## config.mk

```make
export PLATFORM = asap7
export DESIGN_NAME = xor_cipher_key_sequencer
export DESIGN_NICKNAME = d
export VERILOG_FILES = /design/src/rtl/cipher_ctrl_pkg.sv /design/src/rtl/key_piso_serializer.sv /design/src/rtl/xor_cipher_key_sequencer.sv
export SDC_FILE = /design/constraint.sdc
export NUM_CORES = 1
export LEC_CHECK = 0
export ABC_CLOCK_PERIOD_IN_PS = 690
export BUFFER_PORTS_ARGS = -buffer_cell BUFx2_ASAP7_75t_R
export CORE_MARGIN = 3
export CORE_UTILIZATION = 56
export CORNER = WC
export CTS_BUF_LIST = BUFx16f_ASAP7_75t_R
export DETAILED_ROUTE_END_ITERATION = 10
export PLACE_DENSITY = 0.82
export SYNTH_ARGS = -nofsm -noshare
export SYNTH_HDL_FRONTEND = slang
export SYNTH_SLANG_ARGS = --single-unit
```

## constraint.sdc

```tcl
# times in ps, capacitances in fF
create_clock -name clk -period 690 [get_ports clk]
set_clock_uncertainty 20 [all_clocks]
set_input_delay 69 -clock clk [delete_from_list [all_inputs] [get_ports clk]]
set_output_delay 69 -clock clk [all_outputs]
set_load 1 [all_outputs]
```

## src/rtl/cipher_ctrl_pkg.sv

```systemverilog
// rtl/cipher_ctrl_pkg.sv - shared state encoding and key width for the cipher key sequencer
package cipher_ctrl_pkg;

  localparam int KEY_W = 32;

  typedef enum logic [2:0] {
    ST_IDLE   = 3'd0,
    ST_LOAD   = 3'd1,
    ST_VERIFY = 3'd2,
    ST_RUN    = 3'd3,
    ST_ERROR  = 3'd4
  } state_t;

endpackage

```

## src/rtl/key_piso_serializer.sv

```systemverilog
// rtl/key_piso_serializer.sv - key shadow register and bit counter presenting the key MSB first
module key_piso_serializer
  import cipher_ctrl_pkg::*;
#(
  parameter int M     = KEY_W,
  parameter int CNT_W = $clog2(M)
) (
  input  logic         clk,
  input  logic         rst,
  input  logic         i_load,
  input  logic [M-1:0] i_key,
  input  logic         i_adv,
  output logic         o_bit,
  output logic         o_last
);

  localparam logic [CNT_W-1:0] LAST_CNT = CNT_W'(M - 1);
  localparam logic [CNT_W-1:0] ONE_CNT  = CNT_W'(1);

  logic [M-1:0]     r_shadow;
  logic [CNT_W-1:0] r_cnt;
  logic [CNT_W-1:0] w_idx;

  always_ff @(posedge clk or posedge rst) begin
    if (rst) begin
      r_shadow <= '0;
      r_cnt    <= '0;
    end else if (i_load) begin
      r_shadow <= i_key;
      r_cnt    <= '0;
    end else if (i_adv) begin
      // Wrap explicitly so a second pass replays the same bit order for any M.
      r_cnt <= o_last ? '0 : r_cnt + ONE_CNT;
    end
  end

  assign w_idx  = LAST_CNT - r_cnt;
  assign o_bit  = r_shadow[w_idx];
  assign o_last = (r_cnt == LAST_CNT);

endmodule

```

## src/rtl/xor_cipher_key_sequencer.sv

```systemverilog
// rtl/xor_cipher_key_sequencer.sv - loads a parallel key into the XOR cipher config chain and gates its enables
// Optional readback verify pass and error state: CIPHER_KEY_VERIFY_EN.
module xor_cipher_key_sequencer
  import cipher_ctrl_pkg::*;
#(
  parameter int M     = KEY_W,
  parameter int CNT_W = $clog2(M)
) (
  input  logic         clk,
  input  logic         rst,
  input  logic [M-1:0] key_i,
  input  logic         key_valid_i,
  output logic         key_ready_o,
  input  logic         tx_req_i,
  input  logic         rx_req_i,
  output logic         cfg_en_o,
  output logic         cfg_bit_o,
  input  logic         cfg_o_i,
  output logic         tx_en_o,
  output logic         rx_en_o,
  output logic         key_loaded_o,
  output logic         busy_o,
  output logic         err_o,
  input  logic         err_clr_i
);

  state_t r_state;
  logic   w_accept;
  logic   w_bit;
  logic   w_last;
  logic   w_run;
  logic   w_shift;

  key_piso_serializer #(
    .M     (M),
    .CNT_W (CNT_W)
  ) u_piso (
    .clk    (clk),
    .rst    (rst),
    .i_load (w_accept),
    .i_key  (key_i),
    .i_adv  (w_shift),
    .o_bit  (w_bit),
    .o_last (w_last)
  );

  assign w_run    = (r_state == ST_RUN);
  assign w_accept = key_valid_i & key_ready_o;

`ifdef CIPHER_KEY_VERIFY_EN
  logic r_mis;
  logic w_mismatch;

  assign w_mismatch = (r_state == ST_VERIFY) & (cfg_o_i != w_bit);

  always_ff @(posedge clk or posedge rst) begin
    if (rst) begin
      r_state <= ST_IDLE;
      r_mis   <= 1'b0;
    end else begin
      case (r_state)
        ST_IDLE, ST_RUN: begin
          if (w_accept) begin
            r_state <= ST_LOAD;
            r_mis   <= 1'b0;
          end
        end
        ST_LOAD: begin
          if (w_last) r_state <= ST_VERIFY;
        end
        ST_VERIFY: begin
          if (w_mismatch) r_mis <= 1'b1;
          // The final bit's comparison is folded in directly; r_mis only sees it next cycle.
          if (w_last) r_state <= (r_mis | w_mismatch) ? ST_ERROR : ST_RUN;
        end
        ST_ERROR: begin
          if (err_clr_i) r_state <= ST_IDLE;
        end
        default: r_state <= ST_IDLE;
      endcase
    end
  end

  assign w_shift = (r_state == ST_LOAD) | (r_state == ST_VERIFY);
  assign err_o   = (r_state == ST_ERROR);
`else
  logic w_unused;

  assign w_unused = err_clr_i ^ cfg_o_i;

  always_ff @(posedge clk or posedge rst) begin
    if (rst) begin
      r_state <= ST_IDLE;
    end else begin
      case (r_state)
        ST_IDLE, ST_RUN: begin
          if (w_accept) r_state <= ST_LOAD;
        end
        ST_LOAD: begin
          if (w_last) r_state <= ST_RUN;
        end
        default: r_state <= ST_IDLE;
      endcase
    end
  end

  assign w_shift = (r_state == ST_LOAD);
  assign err_o   = 1'b0;
`endif

  // Held low while rst is asserted so every output reads zero during reset.
  assign key_ready_o  = ~rst & ((r_state == ST_IDLE) | w_run);
  assign cfg_en_o     = w_shift;
  assign cfg_bit_o    = w_shift & w_bit;
  assign busy_o       = w_shift;
  assign key_loaded_o = w_run;
  assign tx_en_o      = tx_req_i & w_run;
  assign rx_en_o      = rx_req_i & w_run;

endmodule

```

Yosys cells after proc, flatten, opt, wreduce, memory -nomap -nowiden
Cells that the tools add are included.
Word-level totals
  input port bits: 39
  flip-flop bits (word level): 40
  output and inout bits: 8
  word-level logic and storage cells: 30
Cells by class
  $add $sub $neg: 2
  equal/unequal tests: 5
  mux-type cells: 8
  reductions and logical operators: 4
  $lt $le $gt $ge: 1
  bitwise gates (word level): 7
Operators by type and width (number)
  $mux W5: 3
  $lt A5 B6 Y1 const B: 1
  $mux W3: 2
  $pmux W3 S2: 1
  $add A5 B1 Y5 const B: 1
  $and A1 B1 Y1: 5
  $bmux W1 S5: 1
  $eq A5 B5 Y1 const B: 1
  $sub A5 B5 Y5 const A: 1
  $ne A2 B1 Y1 const B: 2
  $eq A3 B1 Y1 const B: 1
  $eq A3 B2 Y1 const B: 1
  $logic_not A3 Y1: 1
  $reduce_and A2 Y1: 1
  $reduce_bool A2 Y1: 1
  $reduce_or A2 Y1: 1
  $mux W1: 1
  $not A1 Y1: 1
  $or A1 B1 Y1: 1

Logic depth before layout (Yosys ltp)
Gate-level depths: netlist of run 1.
  depth after elaboration: 6
  mapped depth: 8
  depth with buffers taken out: 5

Hierarchy
From an unflattened synthesis of run 1, not the netlist that was laid out.
Second synthesis, totals
  cells, all modules: 219
  area, all modules: 30.851 µm²
Modules (own cells, without submodules)
  key_piso_serializer: cells an instance 196, seq. area each 14.026 µm², times used 1, area each 28.300 µm²
  xor_cipher_key_sequencer: cells an instance 23, seq. area each 0.758 µm², times used 1, area each 2.552 µm²

Least setup slack after synthesis of run 1
No wires, ideal clock.
  path kind: input to register
  start point: input port rst
  end point: register u_piso.r_shadow[12]
  setup time: 34.1 ps
  stages: 7
  slack: 123.6 ps
  required time: 635.9 ps
  data arrival time: 512.2 ps
  path buffers: 2
  cells stage by stage: INVx1 > OA21x2 > BUFx3 > NAND2x2 > BUFx3 > NAND2x1 > OA21x2
Between the ends
  cells in the longest elaborated chain, start to end: 3
RTL lines
  start: declaration: line xor_cipher_key_sequencer.sv:10  | input logic rst,
  $not A1 Y1: line xor_cipher_key_sequencer.sv:112  | assign key_ready_o = ~rst & ((r_state == ST_IDLE) | w_run);
  $and A1 B1 Y1: line xor_cipher_key_sequencer.sv:112
  $and A1 B1 Y1: line xor_cipher_key_sequencer.sv:48  | assign w_accept = key_valid_i & key_ready_o;
  end signal: assignment: line key_piso_serializer.sv:29  | r_shadow <= i_key;
  end: declaration: line key_piso_serializer.sv:20  | logic [M-1:0] r_shadow;
Every way passes these cells.
A chain may end at the register's enable or synchronous reset.

Final worst setup path of run 1
  start point: register u_piso.r_cnt[1]
  end point: output port cfg_bit_o
Between the ends
  cells in the longest elaborated chain, start to end: 4
RTL lines
  start: declaration: line key_piso_serializer.sv:21  | logic [CNT_W-1:0] r_cnt;
  start signal: assignment: line key_piso_serializer.sv:33  | r_cnt <= o_last ? '0 : r_cnt + ONE_CNT;
  $sub A5 B5 Y5: line key_piso_serializer.sv:37  | assign w_idx = LAST_CNT - r_cnt;
  $bmux W1 S5: line key_piso_serializer.sv:38  | assign o_bit = r_shadow[w_idx];
  $mux W1 (implied by the code): line key_piso_serializer.sv:38
  $and A1 B1 Y1: line xor_cipher_key_sequencer.sv:114  | assign cfg_bit_o = w_shift & w_bit;
  end: declaration: line xor_cipher_key_sequencer.sv:17  | output logic cfg_bit_o,
Every way passes these cells. The select of a mux whose other input is x is not followed.

==> results.md, run 1 <==
- Hold Path Depth: 2
- FF-to-FF Start: r_state[0]
- ANT nets after route: 0
- Largest net degree at the start of global routing: 40
- Fin worst setup slack: 78.9 ps
- Place WS: 145 ps
- Syn Area/Cell: 0.141 um^2
- Crit-path max cell delay: 83 ps
- Post-DP HPWL: 481 um
- Cells after Synth: 218
- Status: finished clean
- Final setup viols: 0
- Ranking of synthesized cells by area: DFFASRHQNx1 48%, OA21x2 11%, NAND2x1 8.3%, AO21x1 7.1%, OA211x2 4.9%
- WP data arrival: 522 ps
- Num CTS Buffers: 5
- Via count of the first global-routing pass: 1,971
- Die Span Y: 13.4 um
- Total Wirelength: 620 um
- Max-cap viol count: 0
- First-pass GRT wire length: 971 um
- DR WL/cell: 1.81 um
- Crit-path cells: BUFx3 -> NOR2x1 -> AO21x1 -> AO222x2 -> OR4x1 -> OA211x2 -> BUFx2
- Max_slew headroom: 45.7%
- Longest Clk Path Bufs: 2
- GRT Total Usage: 4.23%
- Comb pwr share: 45.4%
- Worst IR Drop VDD: 2400 uV
- Fin crit share: 88.6%
- Endpoints failing hold: 0
- Worst hold path class: input port to register
- Max Clk Rate: 1640 MHz
- Initial DRT Pass Iterations: 4
- Number of synthesized register bits: 39
- Setup tns final: 0 ps
- Required @ worst endpoint: 601 ps
- Vias: 2,069
- DR DRC count: 0
- Seq/Total Area, Yosys: 48.1%
- Lkg Pwr: 346 nW
- Crit path capture type: output pin
- Initial core utilization: 59.6%
- Number of library cell types mapped by synthesis: 22
- Iteration-0 DRC Markers: 124
- Sequential Power Share: 36.3%
- Clk sink count: 39
- Synth top area share: 48.1%
- Switching Fraction: 30.7%
- Final Critical Period: 611 ps
- Synthesized area: 30.7 um^2
- Clock latency at the later pin of the worst-skew pair: 55 ps
- CORE AREA: 51.6 um^2
- Int Power: 0.220 mW
- Crit path max fanout: 35
- Fin nets: 331
- Die area: 180 um^2
- GP Congestion: 0.523
- Critical path type: register to output pin
- Postcts setup bufs: 0
- Worst Hold End: u_piso.r_shadow[29]
- Row count: 26
- RSZ-0062 raised after global routing: false
- Largest area contributor in the netlist: DFFASRHQNx1
- Pwr per Cell Area: 8520 nW/um^2
- GR Overflow Total: 0
- H-tree Lvls: 2
- FF-to-FF path depth: 6
- WHS: 29.8 ps
- PortBufs: 43
- Top delay family on crit path: compound AO/OA/AOI/OAI gates
- Fillers: 297
- Ys Warns: 1
- Root buffer cell: BUFx16f
- Hold-fix buffers, CTS: 0
- Total of cells resized after clock tree synthesis: 0
- Vias per inst: 6.03
- Antenna cells: 0
- IO Pins: 47
- Hold Startpoint: key_i[29]
- Fraction of layout cells with a size suffix above 1: 39.2%
- Slew Limit Fails: 0
- R2r setup slk: 177 ps
- Switching power total: 0.0978 mW
- Setup crit start kind: register
- Synth-to-layout area growth: 21.6%
- Crit-path slowest cell: BUFx3
- Worst r2r dst: u_piso.r_shadow[8]
- Clock slew at reported path FFs: 15 ps
- Clock share of power: 18.4%
- Die width: 13.4 um
- CTS tree: done
- Most frequent cells in the layout: 44 x BUFx2, 39 x DFFASRHQNx1, 39 x TIEHIx1
- Most common library cell in the layout ignoring fill and taps: BUFx2
- Slew @ Worst Pin: 174 ps
- CP bufs+invs: 2
## metrics by stage
step / utilization (%) / instances / power (mW) / area [um^2]
2_1_floorplan: - / 256 / 0.254 / 32.4
3_3_place_gp: 69.3 / 337 / 0.259 / 35.7
3_5_place_dp: 69.3 / 337 / 0.261 / 35.7
4_1_cts: 72.5 / 343 / 0.320 / 37.4
5_1_grt: 72.5 / 343 / 0.331 / 37.4
6_report: 72.5 / 343 / 0.318 / 37.4
## worst reg2reg max path, stage by stage (launching register included)
cell         delay [ps]
DFFASRHQNx1         112
NOR2x1               45
OA21x2               88
NAND2x2              72
BUFx2                78
NAND2x1              29
OA21x2               36
## synth_stat cells
| cell | n |
|---|---|
| OR5x1 | 1 |
| NAND2x2 | 1 |
| OA211x2 | 13 |
| OR2x2 | 2 |
| BUFx3 | 6 |
| AND2x2 | 8 |
| INVx1 | 23 |
| OR4x1 | 1 |
| TIELOx1 | 1 |
| TIEHIx1 | 1 |
| DFFASRHQNx1 | 39 |
| NOR2x1 | 9 |
| OR3x1 | 5 |
| NAND2x1 | 29 |
| BUFx6f | 2 |
| XNOR2x2 | 1 |
| AO222x2 | 2 |
| AO21x1 | 25 |
| AND3x1 | 5 |
| BUFx12f | 1 |
| BUFx2 | 9 |
| OA21x2 | 34 |
## layer usage
metal	GRT usage, %	wire length [um]
M2	8.73	219
M3	6.64	246
M4	3.29	97
M5	2.49	56
M6	0	0
M7	0	0
## flip-flops by register name (all words and copies together) (netlist names)
name             flops
r_state              2
u_piso.r_cnt         5
u_piso.r_shadow     32
## how the worst max path moves through the flow
stage	start	end	slack [ps]	cells after the start
2_1_floorplan	rst	u_piso.r_shadow[12]	124	7
3_3_place_gp	u_piso.r_cnt[1]	cfg_bit_o	146	7
3_5_place_dp	u_piso.r_cnt[1]	cfg_bit_o	145	7
4_1_cts	u_piso.r_cnt[1]	cfg_bit_o	83	7
5_1_grt	u_piso.r_cnt[1]	cfg_bit_o	62	7
6_report	u_piso.r_cnt[1]	cfg_bit_o	79	7
## kinds of logic (layout without fill, tap and decap cells)
kind of cell	Yosys count	in the layout	synth area share (%)
flip-flops	39	39	48.1
buffers and inverters	41	76	8.92
XOR/XNOR	1	1	0.522
AO/OA/AOI/OAI	74	74	24.5
AND/OR/NAND/NOR	61	61	17.7
other	2	40	0.285
## area by class of cell
class | count | area, um^2 | area share (%)
timing repair buffer | 47 | 3.53 | 9.44
clock buffer | 5 | 1.60 | 4.29
sequential | 39 | 14.8 | 39.6
inverter | 23 | 1.02 | 2.73
multi-input combinational | 136 | 13.1 | 35.1
tie | 40 | 1.75 | 4.68
tap | 52 | 1.52 | 4.06
clock inverter | 1 | 0.0437 | 0.117
## power by group through the flow
stage / Sequential (mW) / Clock [mW] / Combinational, mW
floorplan: 0.111 / 0 / 0.143
global placement: 0.116 / 0 / 0.143
detailed placement: 0.116 / 0 / 0.145
CTS: 0.116 / 0.0588 / 0.146
global route: 0.117 / 0.0606 / 0.153
finish: 0.115 / 0.0585 / 0.144
Note: power is estimated with default switching activity, not from simulation.
==> run 2, diff against run 1 <==
--- a/config.mk
+++ b/config.mk
@@ -6,5 +6,4 @@
 export NUM_CORES = 1
 export LEC_CHECK = 0
-export ABC_CLOCK_PERIOD_IN_PS = 690
 export BUFFER_PORTS_ARGS = -buffer_cell BUFx2_ASAP7_75t_R
 export CORE_MARGIN = 3
==> constraint.sdc (replaced) <==
# times in ps, capacitances in fF
create_clock -name clk -period 690 [get_ports clk]
set_clock_uncertainty 20 [all_clocks]
set_input_delay 138 -clock clk [delete_from_list [all_inputs] [get_ports clk]]
set_output_delay 138 -clock clk [all_outputs]
set_load 1 [all_outputs]
==> run 2 against run 1 <==
Clock-buffer cell count is the same. First-iteration DRC count is 27% lower. Combinational power hardly changed. Critical endpoint unchanged. Largest cell class unchanged. Largest power group unchanged.
==> results.md, run 2 (synthesis gave the netlist of run 1 again) <==
- Status: finished clean
- Hold Path Depth: 2 (unchanged)
- Die width: 13.4 um (unchanged)
- Placed cell count: 338 (+0.30%)
- Post-DP HPWL: 479 um (-0.46%)
- IO Pins: 47 (unchanged)
- Most common library cell in the layout ignoring fill and taps: BUFx2
- Row count: 26 (unchanged)
- Via count of the first global-routing pass: 1,900 (-3.6%)
- Total Wirelength: 616 um (-0.65%)
- Crit path capture type: output pin
- Regs by FF count: u_piso.r_shadow x32, u_piso.r_cnt x5, r_state x2
- Max_slew headroom: 46.3% (+0.59 points)
- Fin crit share: 94.5% (+5.9 points)
- GRT Total Usage: 4.07% (-0.16 points)
- GR Overflow Total: 0 (unchanged)
- Lkg Pwr: 351 nW (+1.6%)
- Crit path max fanout: 10 (-71%)
- Largest net degree at the start of global routing: 40 (unchanged)
- Cell area after layout: 37.6 um^2 (+0.70%)
- DR DRC count: 0 (unchanged)
- Crit-path cells: INVx1 -> AND2x2 -> AO222x2 -> OR4x1 -> OA211x2 -> BUFx2
- CTS tree: done
- Most frequent cells in the layout: 44 x BUFx2, 39 x DFFASRHQNx1, 39 x TIEHIx1
- Top delay family on crit path: flip-flops
- Vias per inst: 6.16 (+2.1%)
- Die area: 180 um^2 (unchanged)
- Stages on worst setup path: 6 (-1)
- Setup tns final: 0 ps (unchanged)
- Pwr per Cell Area: 8560 nW/um^2 (+0.41%)
- CORE AREA: 51.6 um^2 (unchanged)
- Antenna cells: 0 (unchanged)
- Fraction of layout cells with a size suffix above 1: 39.8% (+0.62 points)
- Largest register by flop count: u_piso.r_shadow
- Postcts setup bufs: 0 (unchanged)
- Crit-path slowest cell: DFFASRHQNx1
- Max-cap viol count: 0 (unchanged)
- Setup crit start kind: register
- Final Util: 73.0% (+0.51 points)
- Worst hold path class: register to register
- Total of cells resized after clock tree synthesis: 0 (unchanged)
- Layout Cells excl Fill: 346 (+0.87%)
- ANT nets after route: 0 (unchanged)
- Critical path type: register to output pin
- Slew @ Worst Pin: 172 ps (-1.88 ps)
- First-pass GRT wire length: 938 um (-3.4%)
- PortBufs: 43 (unchanged)
- RSZ-0062 raised after global routing: false
- Initial DRT Pass Iterations: 4 (unchanged)
- WP data arrival: 494 ps (-28 ps)
- Vias: 2,130 (+2.9%)
- Root buffer cell: BUFx16f
- Max reg flops: 32 (unchanged)
- Fin nets: 332 (+0.30%)
- Crit-path max cell delay: 126 ps (+43 ps)
- Final setup viols: 0 (unchanged)
- Slew Limit Fails: 0 (unchanged)
- Clock slew at reported path FFs: 15 ps (about the same)
- CP bufs+invs: 2 (unchanged)
- GP Congestion: 0.535 (+2.3%)
- Initial core utilization: 59.6% (unchanged)
- Placed inst area: 35.9 um^2 (+0.41%)
- Synth-to-layout area growth: 22.4%
- H-tree Lvls: 2 (unchanged)
- Num CTS Buffers: 5 (unchanged)
- Final Critical Period: 652 ps (+40.7 ps)
- Hold-fix buffers, CTS: 0 (unchanged)
- Worst IR Drop VDD: 2500 uV (+3.9%)
- Max Clk Rate: 1530 MHz (-6.2%)
- Clock latency at the later pin of the worst-skew pair: 55 ps (about the same)
- DR WL/cell: 1.78 um (-1.5%)
- Clk sink count: 39 (unchanged)
- Iteration-0 DRC Markers: 90 (-27%)
- FF-to-FF path depth: 6 (unchanged)
- Longest Clk Path Bufs: 2 (unchanged)
- Required @ worst endpoint: 532 ps (-69 ps)
- Endpoints failing hold: 0 (unchanged)
- Die Span Y: 13.4 um (unchanged)
run 2: changes by cell type in the layout (fill, tap and decap cells not counted):
cell    delta
INVx2      +2
BUFx6f     +1
run 2: final cells by class:
| type | instances | area [um^2] |
|---|---|---|
| Timing Repair Buffer | 48 | 3.67 |
| Inverter | 23 | 1.02 |
| Clock inverter | 3 | 0.160 |
| Tap cell | 52 | 1.52 |
| Fill cell | 268 | 13.9 |
| Multi-Input combinational cell | 136 | 13.1 |
| Sequential cell | 39 | 14.8 |
| Tie cell | 40 | 1.75 |
| Clock buffer | 5 | 1.60 |
run 2: power breakdown:
group          switching [mW]  total, mW  leakage, nW  internal (mW)
combinational          0.0597      0.146          211         0.0864
clock                  0.0204     0.0602         37.1         0.0398
sequential             0.0199      0.115          103         0.0955
run 2: metrics by stage:
step,setup WS [ps],hold WS [ps],total power [mW]
3_3_place_gp,100,84.6,0.260
6_report,38.2,85.0,0.322
5_1_grt,24.3,89.1,0.333
2_1_floorplan,37.4,81.7,0.254
4_1_cts,36.1,84.8,0.323
3_5_place_dp,97.3,84.3,0.262
run 2: layer usage:
layer | wire [um] | GRT usage (%) | up-vias | part of all wire (%)
M4 | 93 | 2.89 | 27 | 15
M2 | 222 | 8.47 | 1141 | 36
M6 | 0 | 0 | 0 | 0
M7 | 0 | 0 | - | 0
M5 | 60 | 2.94 | 0 | 9.7
M3 | 239 | 6.14 | 134 | 39
M1 | - | - | 828 | -
run 2: final timing paths:
kind,from,to,slack (ps)
hold / removal,u_piso.r_shadow[7],u_piso.r_shadow[7],85
setup / recovery,u_piso.r_cnt[0],cfg_bit_o,38
min in group asynchronous,rst,u_piso.r_shadow[11],138
setup reg to reg,r_state[0],u_piso.r_shadow[0],242
max in group asynchronous,rst,u_piso.r_shadow[20],471
hold reg to reg,u_piso.r_shadow[7],u_piso.r_shadow[7],85
run 2: tightest hold or removal path: cells and delay by family, from the launching register on:
family | cells | cell delay, ps
flops | 1 | 85
compound gates | 1 | 25
simple gates | 1 | 17
==> run 3, diff against run 2 <==
Settings changed: ABC_AREA set to 1, PLACE_DENSITY 0.82 to 0.81, SKIP_CTS_REPAIR_TIMING set to 1.
==> run 3 against run 2 <==
Total power down 7.6%. Synthesized cell count up 16%. Die area up 5.3%. Cell area up 6.9%. Largest cell class unchanged. First-iteration DRC count down 56%. Worst hold slack better by 1.2 ps.
==> results.md, run 3 <==
- Status: finished clean
- Int Power: 0.186 mW (-16%)
- Fin nets: 366 (+10%)
- Max reg flops: 32 (unchanged)
- Ranking of synthesized cells by area: DFFASRHQNx1 44%, AO21x2 9.4%, AND3x1 9.1%, NAND2x1 9.1%, AOI21x1 7.3%
- Critical path type: register to output pin
- H-tree Lvls: 2 (unchanged)
- Async set-reset flop share out of synthesis: 100% (unchanged)
- Slew Limit Fails: 0 (unchanged)
- Switching Fraction: 37.5% (+6.4 points)
- Pwr per Cell Area: 7390 nW/um^2 (-14%)
- Endpoints failing hold: 0 (unchanged)
- Max-cap viol count: 0 (unchanged)
- Fillers: 306 (+14%)
- Largest register by flop count: u_piso.r_shadow
- Vias: 2,315 (+8.7%)
- DR DRC count: 0 (unchanged)
- Total Wirelength: 665 um (+8.0%)
- Synthesized area: 33.7 um^2 (+9.7%)
- Number of synthesized register bits: 39 (unchanged)
- Vias per inst: 6.06 (-1.6%)
- Largest area contributor in the netlist: DFFASRHQNx1
- Die Span Y: 13.8 um (+2.6%)
- Sequential Power Share: 34.2% (-1.7 points)
- Regs by FF count: u_piso.r_shadow x32, u_piso.r_cnt x5, r_state x2
- Seq/Total Area, Yosys: 43.8% (-4.3 points)
- Max Clk Rate: 1590 MHz (+3.9%)
- Post-synth top flop: DFFASRHQNx1
- Clk sink count: 39 (unchanged)
- Lkg Pwr: 385 nW (+9.7%)
- Clock latency at the later pin of the worst-skew pair: 56 ps (about the same)
- Num CTS Buffers: 5 (unchanged)
- Clock share of power: 20.2% (+1.5 points)
- Comb pwr share: 45.5% (about the same)
- Initial core utilization: 59.9% (+0.29 points)
- Worst setup path end: cfg_bit_o
- Post-synth top cells: 39 x DFFASRHQNx1, 37 x INVx1, 35 x AND3x1, 35 x NAND2x1, 31 x AO21x2
- Length of routed M3 wiring: 302 um (+26%)
- Crit path capture type: output pin
- Worst hold path class: register to register
- Iteration-0 DRC Markers: 40 (-56%)
- Synth-to-layout area growth: 19.3%
- GRT Total Usage: 4.33% (+0.26 points)
- Cells after Synth: 252 (+16%)
- Post-DP HPWL: 519 um (+8.3%)
- Max_slew headroom: 42.6% (-3.7 points)
- IO Pins: 47 (unchanged)
- Setup tns final: 0 ps (unchanged)
- Die area: 189 um^2 (+5.3%)
- First-pass GRT wire length: 1.08 mm (+15%)
- PortBufs: 43 (unchanged)
- Via count of the first global-routing pass: 2,243 (+18%)
- Number of library cell types mapped by synthesis: 24 (+9.1%)
- Slew @ Worst Pin: 184 ps (+12.0 ps)
- GR Overflow Total: 0 (unchanged)
- Fin crit share: 90.9% (-3.6 points)
- Longest Clk Path Bufs: 2 (unchanged)
- Root buffer cell: BUFx16f
- Switching power total: 0.111 mW (+12%)
- Routed length on M4: 60 um (-35%)
- Most common cell in the synthesized netlist: DFFASRHQNx1
- WHS: 86.2 ps (+1.24 ps)
- Most common library cell in the layout ignoring fill and taps: BUFx2
- WP data arrival: 469 ps (-25 ps)
- DR WL/cell: 1.74 um (-2.2%)
- Final Critical Period: 627 ps (-24.5 ps)
- Antenna cells: 0 (unchanged)
- GP Congestion: 0.541 (+1.1%)
- Fraction of layout cells with a size suffix above 1: 29.9% (-9.9 points)
- Worst IR Drop VDD: 2330 uV (-6.9%)
- Die width: 13.8 um (+2.6%)
- Setup crit start kind: register
- Crit path max fanout: 12 (+2)
- Hold Path Depth: 2 (unchanged)
- Required @ worst endpoint: 532 ps (about the same)
- FF-to-FF Start: r_state[1]
- FF-to-FF path depth: 7 (+1)
- Worst setup startpoint: u_piso.r_cnt[0]
- Synth top area share: 43.8% (-4.3 points)
- Row count: 27 (+3.8%)
- Largest net degree at the start of global routing: 40 (unchanged)
- R2r setup slk: 197 ps (-45 ps)
- Clock slew at reported path FFs: 15 ps (about the same)
- CTS tree: done
- Ys Warns: 1 (unchanged)
- M2 WL: 238 um (+7.2%)
- Syn Area/Cell: 0.134 um^2 (-5.1%)
- Initial DRT Pass Iterations: 2 (-2)
- CORE AREA: 56.3 um^2 (+9.2%)
- Worst r2r dst: u_piso.r_shadow[29]
- ANT nets after route: 0 (unchanged)
- RSZ-0062 raised after global routing: false
- Most frequent cells in the layout: 46 x BUFx2, 39 x DFFASRHQNx1, 39 x TIEHIx1
- Final setup viols: 0 (unchanged)
==> run 3: final cells by class <==
cell class	instances	area, um^2	area share (%)
tie	40	1.75	4.35
inverter	42	2.06	5.11
sequential	39	14.8	36.7
clock inverter	3	0.160	0.399
clock buffer	5	1.60	3.99
multi-input combinational	151	14.8	36.7
timing repair buffer	48	3.53	8.77
tap	54	1.57	3.91
==> run 3: how the worst min path moves through the flow <==
| stage | startpoint | to |
|---|---|---|
| final | u_piso.r_shadow[30] | u_piso.r_shadow[30] |
| after global routing | u_piso.r_shadow[30] | u_piso.r_shadow[30] |
| after CTS | u_piso.r_shadow[30] | u_piso.r_shadow[30] |
| after detailed placement | u_piso.r_shadow[30] | u_piso.r_shadow[30] |
| after global placement | u_piso.r_shadow[30] | u_piso.r_shadow[30] |
| after floorplan | u_piso.r_shadow[30] | u_piso.r_shadow[30] |
==> run 3: kinds of logic after synthesis <==
| group | count (synthesis) | share of synthesized area, % |
|---|---|---|
| and+or+nand+nor | 83 | 22.1 |
| AOI/OAI and AO/OA | 68 | 21.7 |
| buffers and inverters | 60 | 12.1 |
| DFF | 39 | 43.8 |
| other | 2 | 0.259 |
==> run 3: metrics by stage <==
step / instances / total power [mW] / cell area, um^2 / util [%] / setup WS, ps
final: 382 / 0.297 / 40.2 / 71.5 / 62.8
after floorplan: 290 / 0.226 / 35.4 / - / 51.3
after global placement: 374 / 0.237 / 38.5 / 68.4 / 125
after detailed placement: 374 / 0.239 / 38.5 / 68.4 / 122
after global routing: 382 / 0.310 / 40.2 / 71.5 / 44.6
after CTS: 382 / 0.299 / 40.2 / 71.5 / 59.6
==> run 3: power groups by stage <==
| stage | sequential, mW | clock (mW) | combinational [mW] |
|---|---|---|---|
| floorplan | 0.0957 | 0 | 0.130 |
| global placement | 0.102 | 0 | 0.134 |
| detailed placement | 0.103 | 0 | 0.136 |
| CTS | 0.102 | 0.0604 | 0.136 |
| global route | 0.103 | 0.0622 | 0.144 |
| finish | 0.102 | 0.0602 | 0.135 |
==> run 3: critical path, cell delays in order (launching register included) <==
cell	delay, ps
DFFASRHQNx1	147
BUFx3	80
AND2x2	41
NOR2x1	19
OAI21x1	23
AOI21x1	22
OAI21x1	26
AOI21x1	18
BUFx2	32
==> run 3: metal layers <==
layer / GRT usage (%) / vias up / part of all wire (%)
M2: 8.76 / 1258 / 36
M6: 0 / 0 / 0
M7: 0 / - / 0
M5: 2.79 / 0 / 9.6
M1: - / 907 / -
M3: 7.91 / 108 / 45
M4: 1.85 / 42 / 9.0
